File: src/rtl/ppt_pulse_gen.sv
// Burst pulse generator: on a start edge emits N pulses of Wh high / Wl low cycles, then a done strobe.
// Latency: pulse_out rises the cycle after the sampled start edge; all outputs registered.
module ppt_pulse_gen #(
    parameter int CNT_W = 8,
    parameter int N_W   = 8
) (
    input  logic             clk,
    input  logic             rst_n,
    input  logic             start,
    input  logic             abort,
    input  logic [CNT_W-1:0] cfg_width,
    input  logic [CNT_W-1:0] cfg_period,
    input  logic [N_W-1:0]   cfg_count,
    output logic             pulse_out,
    output logic             busy,
    output logic             done,
    output logic [N_W-1:0]   pulses_sent
);

    typedef enum logic [1:0] {IDLE, HIGH, LOW, DONE} state_t;

    state_t           state, state_nxt;
    logic [CNT_W-1:0] phase, phase_nxt;
    logic [N_W-1:0]   sent_nxt;
    logic             start_d;
    logic             start_edge;
    logic             launch;

    // Effective lengths are kept in shadow form so mid-burst cfg changes are invisible.
    logic [CNT_W-1:0] wh_cfg, wl_cfg;
    logic [CNT_W-1:0] wh_sh, wl_sh;
    logic [N_W-1:0]   count_sh;

    assign start_edge = start & ~start_d;
    assign wh_cfg     = (cfg_width == '0) ? CNT_W'(1) : cfg_width;
    assign wl_cfg     = (cfg_period > cfg_width) ? (cfg_period - cfg_width) : CNT_W'(1);

    always_comb begin
        state_nxt = state;
        phase_nxt = phase;
        sent_nxt  = pulses_sent;
        launch    = 1'b0;
        if (abort) begin
            state_nxt = IDLE;
        end else begin
            case (state)
                IDLE: launch = start_edge;
                HIGH: begin
                    if (phase == '0) begin
                        state_nxt = LOW;
                        phase_nxt = wl_sh - CNT_W'(1);
                        sent_nxt  = pulses_sent + N_W'(1);
                    end else begin
                        phase_nxt = phase - CNT_W'(1);
                    end
                end
                LOW: begin
                    if (phase == '0) begin
                        if ((pulses_sent == count_sh) && (count_sh != '0)) begin
                            state_nxt = DONE;
                        end else begin
                            state_nxt = HIGH;
                            phase_nxt = wh_sh - CNT_W'(1);
                        end
                    end else begin
                        phase_nxt = phase - CNT_W'(1);
                    end
                end
                DONE: begin
                    state_nxt = IDLE;
                    launch    = start_edge;
                end
                default: state_nxt = IDLE;
            endcase
        end
        if (launch) begin
            state_nxt = HIGH;
            phase_nxt = wh_cfg - CNT_W'(1);
            sent_nxt  = '0;
        end
    end

    always_ff @(posedge clk or negedge rst_n) begin
        if (!rst_n) begin
            state       <= IDLE;
            phase       <= '0;
            pulses_sent <= '0;
            start_d     <= 1'b1;
            pulse_out   <= 1'b0;
            busy        <= 1'b0;
            done        <= 1'b0;
            wh_sh       <= CNT_W'(1);
            wl_sh       <= CNT_W'(1);
            count_sh    <= '0;
        end else begin
            state       <= state_nxt;
            phase       <= phase_nxt;
            pulses_sent <= sent_nxt;
            start_d     <= start;
            pulse_out   <= (state_nxt == HIGH);
            busy        <= (state_nxt == HIGH) || (state_nxt == LOW);
            done        <= (state_nxt == DONE);
            if (launch) begin
                wh_sh    <= wh_cfg;
                wl_sh    <= wl_cfg;
                count_sh <= cfg_count;
            end
        end
    end

endmodule

File: config.mk
export PLATFORM = asap7
export DESIGN_NAME = ppt_pulse_gen
export DESIGN_NICKNAME = d
export VERILOG_FILES = /design/src/rtl/ppt_pulse_gen.sv
export SDC_FILE = /design/constraint.sdc
export NUM_CORES = 1
export LEC_CHECK = 0
export BUFFER_PORTS_ARGS = -buffer_cell BUFx2_ASAP7_75t_R
export CELL_PAD_IN_SITES_DETAIL_PLACEMENT = 0
export CELL_PAD_IN_SITES_GLOBAL_PLACEMENT = 1
export CORE_MARGIN = 2.5
export CORE_UTILIZATION = 48
export CORNER = BC
export DETAILED_ROUTE_END_ITERATION = 12
export HOLD_SLACK_MARGIN = 8.0
export PLACE_DENSITY = 0.85
export SYNTH_ARGS = -nofsm -noshare
export SYNTH_HDL_FRONTEND = slang
export SYNTH_SLANG_ARGS = --single-unit
File: constraint.sdc
# times in ps, capacitances in fF
create_clock -name clk -period 343 [get_ports clk]
set_clock_uncertainty 10 [all_clocks]
set_input_delay 34.3 -clock clk [delete_from_list [all_inputs] [get_ports clk]]
set_output_delay 34.3 -clock clk [all_outputs]
set_load 0.5 [all_outputs]
Yosys cells after proc, flatten, opt, wreduce, memory -nomap -nowiden --
Cells that the tools add are included.
Operators by class: add/subtract/negate cells 6, multipliers 0, div/mod/pow operators 0, $lt $le $gt $ge 1, equal/unequal tests 9, shifts and indexed selects 0, muxes and demuxes 20, bitwise gates (word level) 2, reduce and logical (&&, ||, !) cells 12
Operator list (number):
- $mux W8 | 11
- $sub A8 B1 Y8 const B | 4
- $logic_not A8 Y1 | 2
- $pmux W8 S2 | 1
- $mux W2 | 5
- $add A8 B1 Y8 const B | 1
- $eq A2 B2 Y1 const B | 4
- $eq A8 B8 Y1 | 1
- $gt A8 B8 Y1 | 1
- $reduce_bool A8 Y1 | 1
- $sub A8 B8 Y8 | 1
- $pmux W2 S3 | 1
- $reduce_and A3 Y1 | 2
- $eq A2 B1 Y1 const B | 2
- $ne A4 B4 Y1 const B | 1
- $reduce_bool A2 Y1 | 2
- $reduce_bool A3 Y1 | 1
- $logic_not A2 Y1 | 1
- $mux W1 | 2
- $ne A2 B1 Y1 const B | 1
- $reduce_or A2 Y1 | 1
- $and A1 B1 Y1 | 1
- $logic_and A1 B1 Y1 | 1
- $logic_or A1 B1 Y1 | 1
- $not A1 Y1 | 1
Storage, ports and cells: bits in registers 46, bits in latches 0, RAM bits 0, bits in read-only memories 0, bits of input ports 28, output and inout port bits 11, logic and storage cells 60, memories kept 0

Logic depth before layout (Yosys ltp) --
Gate-level depths: netlist (run 1).
depth after elaboration 9, mapped depth 10, mapped depth without buffers 9

Worst setup path before layout (run 1) --
OpenSTA, ideal clock, no wires.
path kind register to register, start point reg phase[1], end point reg pulses_sent[7], arrival time 232.6 ps, required time 318.4 ps, setup slack 85.9 ps, cell stages (with the launch flop) 8, cells stage by stage DFFASRHQNx1 > AND5x2 > AND5x2 > OAI21x1 > OR4x2 > OR4x2 > XNOR2x1 > AND2x4
On the way: longest elaborated chain between the ends 3
Ends and longest elaborated chain:
- start: declaration | RTL line 23 | logic [CNT_W-1:0] phase, phase_nxt;
- start signal: assignment | RTL line 97 | phase <= phase_nxt;
- $logic_not A8 Y1 | RTL line 49 | if (phase == '0) begin
- $reduce_bool A2 Y1 (no line)
- $reduce_and A3 Y1 (no line)
- end signal: assignment | RTL line 98 | pulses_sent <= sent_nxt;
- end: declaration | RTL line 17 | output logic [N_W-1:0] pulses_sent
No other way between the ends. A chain may end at the register's enable or synchronous reset.

Final worst setup path (run 1) --
start point reg pulses_sent[5], end point reg phase[2]
On the way: longest elaborated chain between the ends 4
Ends and longest elaborated chain:
- $eq A8 B8 Y1 | RTL line 59 | if ((pulses_sent == count_sh) && (count_sh != '0)) begin
- $logic_and A1 B1 Y1 | RTL line 59
- $ne A4 B4 Y1 (no line)
- $reduce_and A3 Y1 (no line)
No other way between the ends.

==> run metrics, run 1 <==
wire length after detailed routing 963 µm; per-instance average area after synthesis 0.140 µm²; # Post-CTS Setup Buffers 0; Setup Viol. Count Final 0; Net count, final 475; Buffers on Ports 38; count of antenna diodes in the layout 0; M4 routed WL 93 µm; post-detail-place hpwl 749 µm; Ports 39; Least-Margin Pin Slew 145 ps; GP Congestion 0.542; logic depth of the worst register-to-register path 7; largest net degree at the start of global routing 44; cell leakage power 29.9 nW; residual DRC count 0; Reg2Reg Launch Point pulses_sent[5]; Warnings, synthesis 1; Worst Setup End Kind flop; CTS buffer count 5; final routed wire length divided by cell count 1.86 µm; total power after layout 673 µW; Overflow after GRT 0; post-route fraction of the period consumed by the critical path 79.7%; DRT antenna net count 0; overall die height 14.9 µm; critical-path maximum fanout 9; most common cell after layout, fill and taps aside BUFx2; total power density per cell area 12000 nW/µm²; highest layer used for signal routing M5; CTS-repair resized insts 0; max-capacitance violation count 0; library cell used as clock root buffer BUFx2; Worst-Skew Late Latency 44 ps; sum of routed wire segments on M2 377 µm; count of standard-cell rows 35; layout cell share with drive strength beyond 1 37.8%; time the worst path needs with I/O delays and setup 273 ps; Syn Std Cell Area 46.9 µm²; Pre-Repair DR Iteration Count 3; global-route wire length before repair 1590 µm; clock sink count 46; Hold Violations, Final 0; growth of design area from synthesis to finish 19.6%; initial cell density of the core 50.5%; count of final max-slew check failures 0; number of buffers between clock root and the deepest sink 2; total vias in the final route 3371; Core Region 92.9 µm²; H-tree lvl count 2; required time of the critical path 362 ps; clock transition at the registers of the reported paths 37 ps; area of the die 222 µm²; type of origin of the critical path flop; Worst Path Class, Setup reg2reg; top library cells by usage in the layout, fill and taps aside 75 x BUFx2, 46 x DFFASRHQNx1, 46 x TIEHIx1; r2r setup slk 70 ps; number of global-route vias before repair 3232; Relative slew margins 54.8%; M3 WL 460 µm; setup repair after global routing missed its margin false; Setup TNS 0 ps; die width 14.9 µm; sequential share of the synthesized area 37.2%; result of the run finished, final reports clean; Vias per Instance 6.52; maximum VDD drop 4060 µV; clock tree from TritonCTS done; maximum clock frequency 3660 MHz; Global Route Usage Sum 5.26%; WP data arrival 292 ps; reg-to-reg endpoint phase[2]; number of synthesized register bits 46; 1st-iter DRT viols 108; Post-Synthesis Cells 335; Hold Crit Class in2async; unique cell type count in the Yosys netlist 36
==> how the worst max path moves through the flow <==
stage / endpoint / slack [ps] / start / cells past startpoint
global placement: pulses_sent[7] / 80 / phase[1] / 7
detailed placement: pulses_sent[7] / 77 / phase[1] / 7
CTS: phase[5] / 71 / pulses_sent[5] / 7
global route: phase[5] / 62 / pulses_sent[5] / 7
finish: phase[2] / 70 / pulses_sent[5] / 7
floorplan: pulses_sent[7] / 86 / phase[1] / 7
==> cell usage after synthesis (all sizes together) <==
library cell   n  area [µm²]
AOI21         10        1.17
OA21          14        1.43
AOI211         1       0.175
AND3          16        1.52
OAI21          8       0.933
NAND2         23        2.01
XOR2          17        2.73
FA             1       0.204
DFFASRHQN     46        17.4
OA211          9        1.05
AO22           2       0.262
OR4            6       0.642
NOR2          19        1.66
TIEHI          1      0.0437
MAJ            5       0.656
AND5           5       0.933
OR2            4       0.350
NOR3           1       0.160
AO221          3       0.437
AOI22          1       0.146
OR5            1       0.117
OAI22          6       0.875
OR3           16        1.40
AND2          10       0.933
BUF           14        1.02
AO21          25        2.19
XNOR2         24        3.88
AND4           6       0.612
OA33           1       0.146
INV           40        1.79
==> sequential cells by signal, indices dropped and copies added (netlist names) <==
name / count
count_sh: 8
phase: 8
pulses_sent: 8
wh_sh: 8
wl_sh: 8
state: 2
busy: 1
done: 1
pulse_out: 1
start_d: 1
==> critical path, cell delays in order, from the launching register on <==
cell and delay, ps:
DFFASRHQNx1 61, XOR2x2 27, OR4x1 25, OR5x1 37, OAI21x1 35, INVx4 17
OA211x2 33, AOI21x1 9
==> final cells by class <==
cell class	count	area, µm²
Multi-Input combinational cell	234	26.6
Tie cell	46	2.01
Clock buffer	5	0.365
Inverter	40	1.79
Tap cell	70	2.04
Sequential cell	46	17.4
Timing Repair Buffer	73	5.37
Fill cell	530	36.8
Clock inverter	3	0.496
==> routing by layer <==
metal  GRT usage [%]  vias up
M2              12.0     1870
M6                 0        0
M3              10.3      168
M5              1.67        0
M4              1.68       24
M1                 -     1309
M7                 0        -
==> what timing repair did <==
| action | in CTS | in global routing |
|---|---|---|
| hold endpoints to repair | 46 | 0 |
| endpoints found under the setup margin | 0 | 0 |
| hold buffers | 32 | 0 |
==> cell families (layout without fill, tap and decap cells) <==
| family | Yosys count | in the layout | share of synthesized area [%] |
|---|---|---|---|
| and+or+nand+nor | 107 | 107 | 22.0 |
| DFF | 46 | 46 | 37.2 |
| AOI/OAI and AO/OA | 80 | 80 | 18.8 |
| other | 1 | 46 | 0.0933 |
| adders and majority gates | 6 | 6 | 1.83 |
| xor gates and xnor gates | 41 | 41 | 14.1 |
| buffers and inverters | 54 | 121 | 6.00 |
==> power breakdown <==
part           switching, mW  internal, mW  leakage (nW)
logic                  0.104         0.171          24.3
clock network         0.0762        0.0275         0.442
registers             0.0693         0.225          5.19
total                  0.249         0.424          29.9
==> per-stage QoR <==
step | util (%) | cells | cell area, µm² | hold slack, ps | setup WS [ps]
4_1_cts | 60.4 | 517 | 56.1 | 9.54 | 70.9
2_1_floorplan | - | 380 | 48.9 | -1.49 | 85.9
3_5_place_dp | 57.0 | 477 | 52.9 | 27.8 | 76.8
5_1_grt | 60.4 | 517 | 56.1 | 8.30 | 61.9
3_3_place_gp | 57.0 | 477 | 52.9 | 27.4 | 80.3
6_report | 60.4 | 517 | 56.1 | 9.56 | 69.5
No activity file was read; power rests on OpenSTA's default activity.
==> inputs of run 2 (changes only) <==
==> constraint.sdc (replaced) <==
# times in ps, capacitances in fF
create_clock -name clk -period 290 [get_ports clk]
set_clock_uncertainty 10 [all_clocks]
set_input_delay 29 -clock clk [delete_from_list [all_inputs] [get_ports clk]]
set_output_delay 29 -clock clk [all_outputs]
set_load 0.5 [all_outputs]
==> run 2 against run 1 <==
  * Utilization increased by 1.4 points
  * Highest routed layer unchanged
  * Die area did not move
  * First-iteration DRC count decreased by 21%
  * Non-clock buffer count grew 17
  * Worst setup slack worse by 43 ps
  * Routed wire length fell by 1.1%
==> run metrics, run 2 (synthesis results as in run 1) <==
overall die height 14.9 µm (unchanged); most common cell after layout, fill and taps aside BUFx2 (unchanged); library cell used as clock root buffer BUFx2 (unchanged); WP data arrival 284 ps (was 292 ps); Relative slew margins 54.3% (was 54.8%); maximum clock frequency 3790 MHz (was 3660 MHz); Hold Violations, Final 0 (unchanged); Net count, final 492 (was 475); setup slack after placement 29.3 ps (was 76.8 ps); die width 14.9 µm (unchanged); Vias per Instance 6.42 (was 6.52); Worst Setup End Kind flop (unchanged); post-route fraction of the period consumed by the critical path 90.9% (was 79.7%); total vias in the final route 3427 (was 3371); number of global-route vias before repair 3188 (was 3232); CTS buffer count 5 (unchanged); max-capacitance violation count 0 (unchanged); Worst-Skew Late Latency 43 ps (was 44 ps); number of cells in the design after placement 481 (was 477); clock tree from TritonCTS done (unchanged); WHS Path Cells 4; setup repair after global routing missed its margin false (unchanged); time the worst path needs with I/O delays and setup 264 ps (was 273 ps); clock transition at the registers of the reported paths 33 ps (was 37 ps); result of the run finished, final reports clean (unchanged); residual DRC count 0 (unchanged); largest net degree at the start of global routing 44 (unchanged); required time of the critical path 311 ps (was 362 ps); H-tree lvl count 2 (unchanged); r2r setup slk 26 ps (was 70 ps); worst-case hold path end point start_d; reg-to-reg endpoint pulses_sent[7] (was phase[2]); count of antenna diodes in the layout 0 (unchanged); CTS-repair resized insts 0 (unchanged); Setup Viol. Count Final 0 (unchanged); logic depth of the worst register-to-register path 7 (unchanged); area of the die 222 µm² (unchanged); Pre-Repair DR Iteration Count 2 (was 3); total of fill cells in the finished design 516 (was 530); worst setup slack after layout 26.4 ps (was 69.5 ps); growth of design area from synthesis to finish 22.3% (was 19.6%); cell leakage power 31.1 nW (was 29.9 nW); DRT antenna net count 0 (unchanged); Core Region 92.9 µm² (unchanged); wire length after detailed routing 952 µm (was 963 µm); Least-Margin Pin Slew 146 ps (was 145 ps); Ports 39 (unchanged); Hold Crit Class in2reg (was in2async); Post-DP Area 53.3 µm² (was 52.9 µm²); total power density per cell area 14400 nW/µm² (was 12000 nW/µm²); top library cells by usage in the layout, fill and taps aside 88 x BUFx2, 46 x DFFASRHQNx1, 46 x TIEHIx1 (was 75 x BUFx2, 46 x DFFASRHQNx1, 46 x TIEHIx1); critical-path maximum fanout 5 (was 9); global-route wire length before repair 1560 µm (was 1590 µm); Worst Path Class, Setup reg2reg (unchanged); Global Route Usage Sum 5.19% (was 5.26%); type of origin of the critical path flop (unchanged); Setup TNS 0 ps (unchanged); M4 routed WL 87 µm (was 93 µm); final routed wire length divided by cell count 1.78 µm (was 1.86 µm); Min-Delay Startpoint start; post-detail-place hpwl 716 µm (was 749 µm); maximum VDD drop 5480 µV (was 4060 µV); M3 WL 452 µm (was 460 µm); sum of routed wire segments on M2 384 µm (was 377 µm); 1st-iter DRT viols 85 (was 108); share of the core filled with cells 61.8% (was 60.4%); number of standard cells in the layout, taps in and fillers out 534 (was 517); count of standard-cell rows 35 (unchanged); GP Congestion 0.545 (was 0.542); Overflow after GRT 0 (unchanged); initial cell density of the core 50.5% (unchanged); Reg2Reg Launch Point phase[7] (was pulses_sent[5]); Buffers on Ports 38 (unchanged); number of buffers between clock root and the deepest sink 2 (unchanged); final instance area 57.4 µm² (was 56.1 µm²); clock sink count 46 (unchanged); count of final max-slew check failures 0 (unchanged); layout cell share with drive strength beyond 1 40.1% (was 37.8%)
-- run 2: through the flow --
stage	hold slack, ps	total power, mW
final	10.6	0.827
after global routing	8.32	0.856
after CTS	8.00	0.828
after detailed placement	22.8	0.678
after global placement	22.7	0.675
after floorplan	-6.79	0.623
-- run 2: final cells by class --
cell class | count | area, µm² | share of cell area (%)
tap | 70 | 2.04 | 3.56
timing repair buffer | 90 | 6.72 | 11.7
clock buffer | 6 | 0.598 | 1.04
inverter | 40 | 1.79 | 3.12
clock inverter | 2 | 0.175 | 0.305
multi-input combinational | 234 | 26.6 | 46.4
sequential | 46 | 17.4 | 30.4
tie | 46 | 2.01 | 3.51
-- run 2: what timing repair did --
action	4_1_cts	5_1_grt
hold endpoints to repair	56	1
setup buffers	0	0
hold buffers	44	1
endpoints found under the setup margin	0	0
-- run 2: worst max path at each step --
stage | from | to | slack, ps
after global placement | phase[2] | pulses_sent[7] | 31
after detailed placement | phase[2] | pulses_sent[7] | 29
after floorplan | phase[1] | pulses_sent[7] | 33
after CTS | phase[6] | pulses_sent[7] | 27
after global routing | phase[6] | pulses_sent[7] | 21
final | phase[7] | pulses_sent[7] | 26
-- run 2: worst max-delay path, cell delays in order (launching register included) --
cell	delay (ps)
DFFASRHQNx1	57
AND5x2	35
AND5x2	34
OAI21x1	13
OR4x2	40
OR4x2	36
XNOR2x1	11
AND2x4	15
-- run 2: report_power, final --
| part | leakage, nW | internal, mW | switching [mW] |
|---|---|---|---|
| Clock | 0.576 | 0.0523 | 0.0833 |
| Sequential | 5.19 | 0.267 | 0.0708 |
| Combinational | 25.3 | 0.218 | 0.136 |
-- run 2: routing by layer --
metal | GRT usage (%) | up-vias | part of all wire, %
M3 | 10.1 | 158 | 47
M7 | 0 | - | 0
M2 | 11.9 | 1904 | 40
M5 | 1.55 | 0 | 3.0
M1 | - | 1342 | -
M6 | 0 | 0 | 0
M4 | 1.68 | 23 | 9.1
==> inputs of run 3 (changes only) <==
--- a/config.mk
+++ b/config.mk
@@ -12,7 +12,7 @@
 export CORE_UTILIZATION = 48
 export CORNER = BC
 export DETAILED_ROUTE_END_ITERATION = 12
-export HOLD_SLACK_MARGIN = 8.0
+export HOLD_SLACK_MARGIN = 12.0
 export PLACE_DENSITY = 0.85
 export SYNTH_ARGS = -nofsm -noshare
 export SYNTH_HDL_FRONTEND = slang
==> run 3 against run 2 <==
  * Via count up 1.6%
  * Maximum frequency about the same
  * Sequential power about the same
  * Combinational power up 1%
  * First-iteration DRC count up 19%
  * Critical endpoint unchanged
  * Highest routed layer unchanged
==> run metrics, run 3 (synthesis results as in run 1) <==
overall die height 14.9 µm (unchanged); H-tree lvl count 2 (unchanged); CTS-repair resized insts 0 (unchanged); Vias per Instance 6.43 (was 6.42); area of the die 222 µm² (unchanged); reg-to-reg endpoint pulses_sent[7] (unchanged); # Post-CTS Setup Buffers 0 (unchanged); Hold Crit Class in2reg (unchanged); Worst Setup End Kind flop (unchanged); Ports 39 (unchanged); critical-path maximum fanout 5 (unchanged); setup repair after global routing missed its margin false (unchanged); Least-Margin Pin Slew 140 ps (was 146 ps); clock transition at the registers of the reported paths 32 ps (was 33 ps); WP data arrival 284 ps (about the same); type of origin of the critical path flop (unchanged); logic depth of the worst register-to-register path 7 (unchanged); library cell used as clock root buffer BUFx2 (unchanged); Min-Delay Startpoint cfg_period[0] (was start); share of the core filled with cells 62.4% (was 61.8%); total vias in the final route 3483 (was 3427); max-capacitance violation count 0 (unchanged); count of final max-slew check failures 0 (unchanged); count of antenna diodes in the layout 0 (unchanged); wire length after detailed routing 969 µm (was 952 µm); clock sink count 46 (unchanged); Buffers on Ports 38 (unchanged); number of buffers between clock root and the deepest sink 2 (unchanged); 1st-iter DRT viols 101 (was 85); growth of design area from synthesis to finish 23.6% (was 22.3%); cell leakage power 31.5 nW (was 31.1 nW); DRT antenna net count 0 (unchanged); Net count, final 500 (was 492); layout cell share with drive strength beyond 1 41.1% (was 40.1%); time the worst path needs with I/O delays and setup 263 ps (was 264 ps); Relative slew margins 56.3% (was 54.3%); residual DRC count 0 (unchanged); post-route fraction of the period consumed by the critical path 90.8% (was 90.9%); maximum clock frequency 3800 MHz (was 3790 MHz); most common cell after layout, fill and taps aside BUFx2 (unchanged); CTS buffer count 5 (unchanged); initial cell density of the core 50.5% (unchanged); WHS Path Cells 4 (unchanged); Overflow after GRT 0 (unchanged); global-route wire length before repair 1590 µm (was 1560 µm); Pre-Repair DR Iteration Count 3 (was 2); final routed wire length divided by cell count 1.79 µm (was 1.78 µm); Hold Violations, Final 0 (unchanged); Global Route Usage Sum 5.29% (was 5.19%); result of the run finished, final reports clean (unchanged); required time of the critical path 310 ps (was 311 ps); count of standard-cell rows 35 (unchanged); die width 14.9 µm (unchanged); worst-case hold path end point wl_sh[0] (was start_d); Setup TNS 0 ps (unchanged); number of global-route vias before repair 3240 (was 3188); maximum VDD drop 5470 µV (was 5480 µV); Reg2Reg Launch Point phase[6] (was phase[7]); GP Congestion 0.545 (unchanged); Worst Path Class, Setup reg2reg (unchanged); r2r setup slk 27 ps (was 26 ps); total power density per cell area 14300 nW/µm² (was 14400 nW/µm²); top library cells by usage in the layout, fill and taps aside 96 x BUFx2, 46 x DFFASRHQNx1, 46 x TIEHIx1 (was 88 x BUFx2, 46 x DFFASRHQNx1, 46 x TIEHIx1); largest net degree at the start of global routing 44 (unchanged); clock tree from TritonCTS done (unchanged); Core Region 92.9 µm² (unchanged); Setup Viol. Count Final 0 (unchanged); post-detail-place hpwl 716 µm (unchanged); Worst-Skew Late Latency 43 ps (about the same)
## run 3: power by group
part           total (mW)  internal (mW)  switching [mW]
Clock               0.135         0.0523          0.0827
Sequential          0.338          0.266          0.0710
Combinational       0.359          0.222           0.137
## run 3: metrics by stage
| stage | power [mW] | area (µm²) | hold slack [ps] | setup slack (ps) | std cells |
|---|---|---|---|---|---|
| 2_1_floorplan | 0.623 | 48.9 | -6.79 | 32.9 | 380 |
| 3_5_place_dp | 0.678 | 53.3 | 22.8 | 29.3 | 481 |
| 3_3_place_gp | 0.675 | 53.3 | 22.7 | 30.7 | 481 |
| 5_1_grt | 0.861 | 58.0 | 12.7 | 20.8 | 542 |
| 6_report | 0.832 | 58.0 | 13.1 | 26.6 | 542 |
| 4_1_cts | 0.833 | 58.0 | 12.5 | 26.9 | 542 |
## run 3: area by class of cell
cell class	count	area, µm²
Inverter	40	1.79
Tie cell	46	2.01
Multi-Input combinational cell	234	26.6
Fill cell	512	34.9
Clock buffer	6	0.598
Tap cell	70	2.04
Timing Repair Buffer	98	7.30
Clock inverter	2	0.175
Sequential cell	46	17.4
## run 3: worst max-delay path: stages, from the launching register on
cell and delay, ps:
DFFASRHQNx1 59, AND5x2 32, AND5x2 34, OAI21x1 13, OR4x2 40, OR4x2 36
XNOR2x1 11, AND2x4 15
## run 3: per-layer routing
| layer | vias up | routed length (µm) | GRT usage [%] |
|---|---|---|---|
| M7 | - | 0 | 0 |
| M6 | 0 | 0 | 0 |
| M5 | 0 | 29 | 1.55 |
| M4 | 23 | 92 | 1.70 |
| M3 | 173 | 458 | 10.3 |
| M2 | 1929 | 388 | 12.1 |
| M1 | 1358 | - | - |
## run 3: worst max path at each step
stage,startpoint,to,slack (ps),cells past startpoint
global route,phase[6],pulses_sent[7],21,7
floorplan,phase[1],pulses_sent[7],33,7
CTS,phase[6],pulses_sent[7],27,7
global placement,phase[2],pulses_sent[7],31,7
finish,phase[6],pulses_sent[7],27,7
detailed placement,phase[2],pulses_sent[7],29,7
## run 3: timing repair
action | 4_1_cts | 5_1_grt
endpoints found under the setup margin | 0 | 0
hold endpoints to repair | 59 | 0
hold buffers | 53 | 0
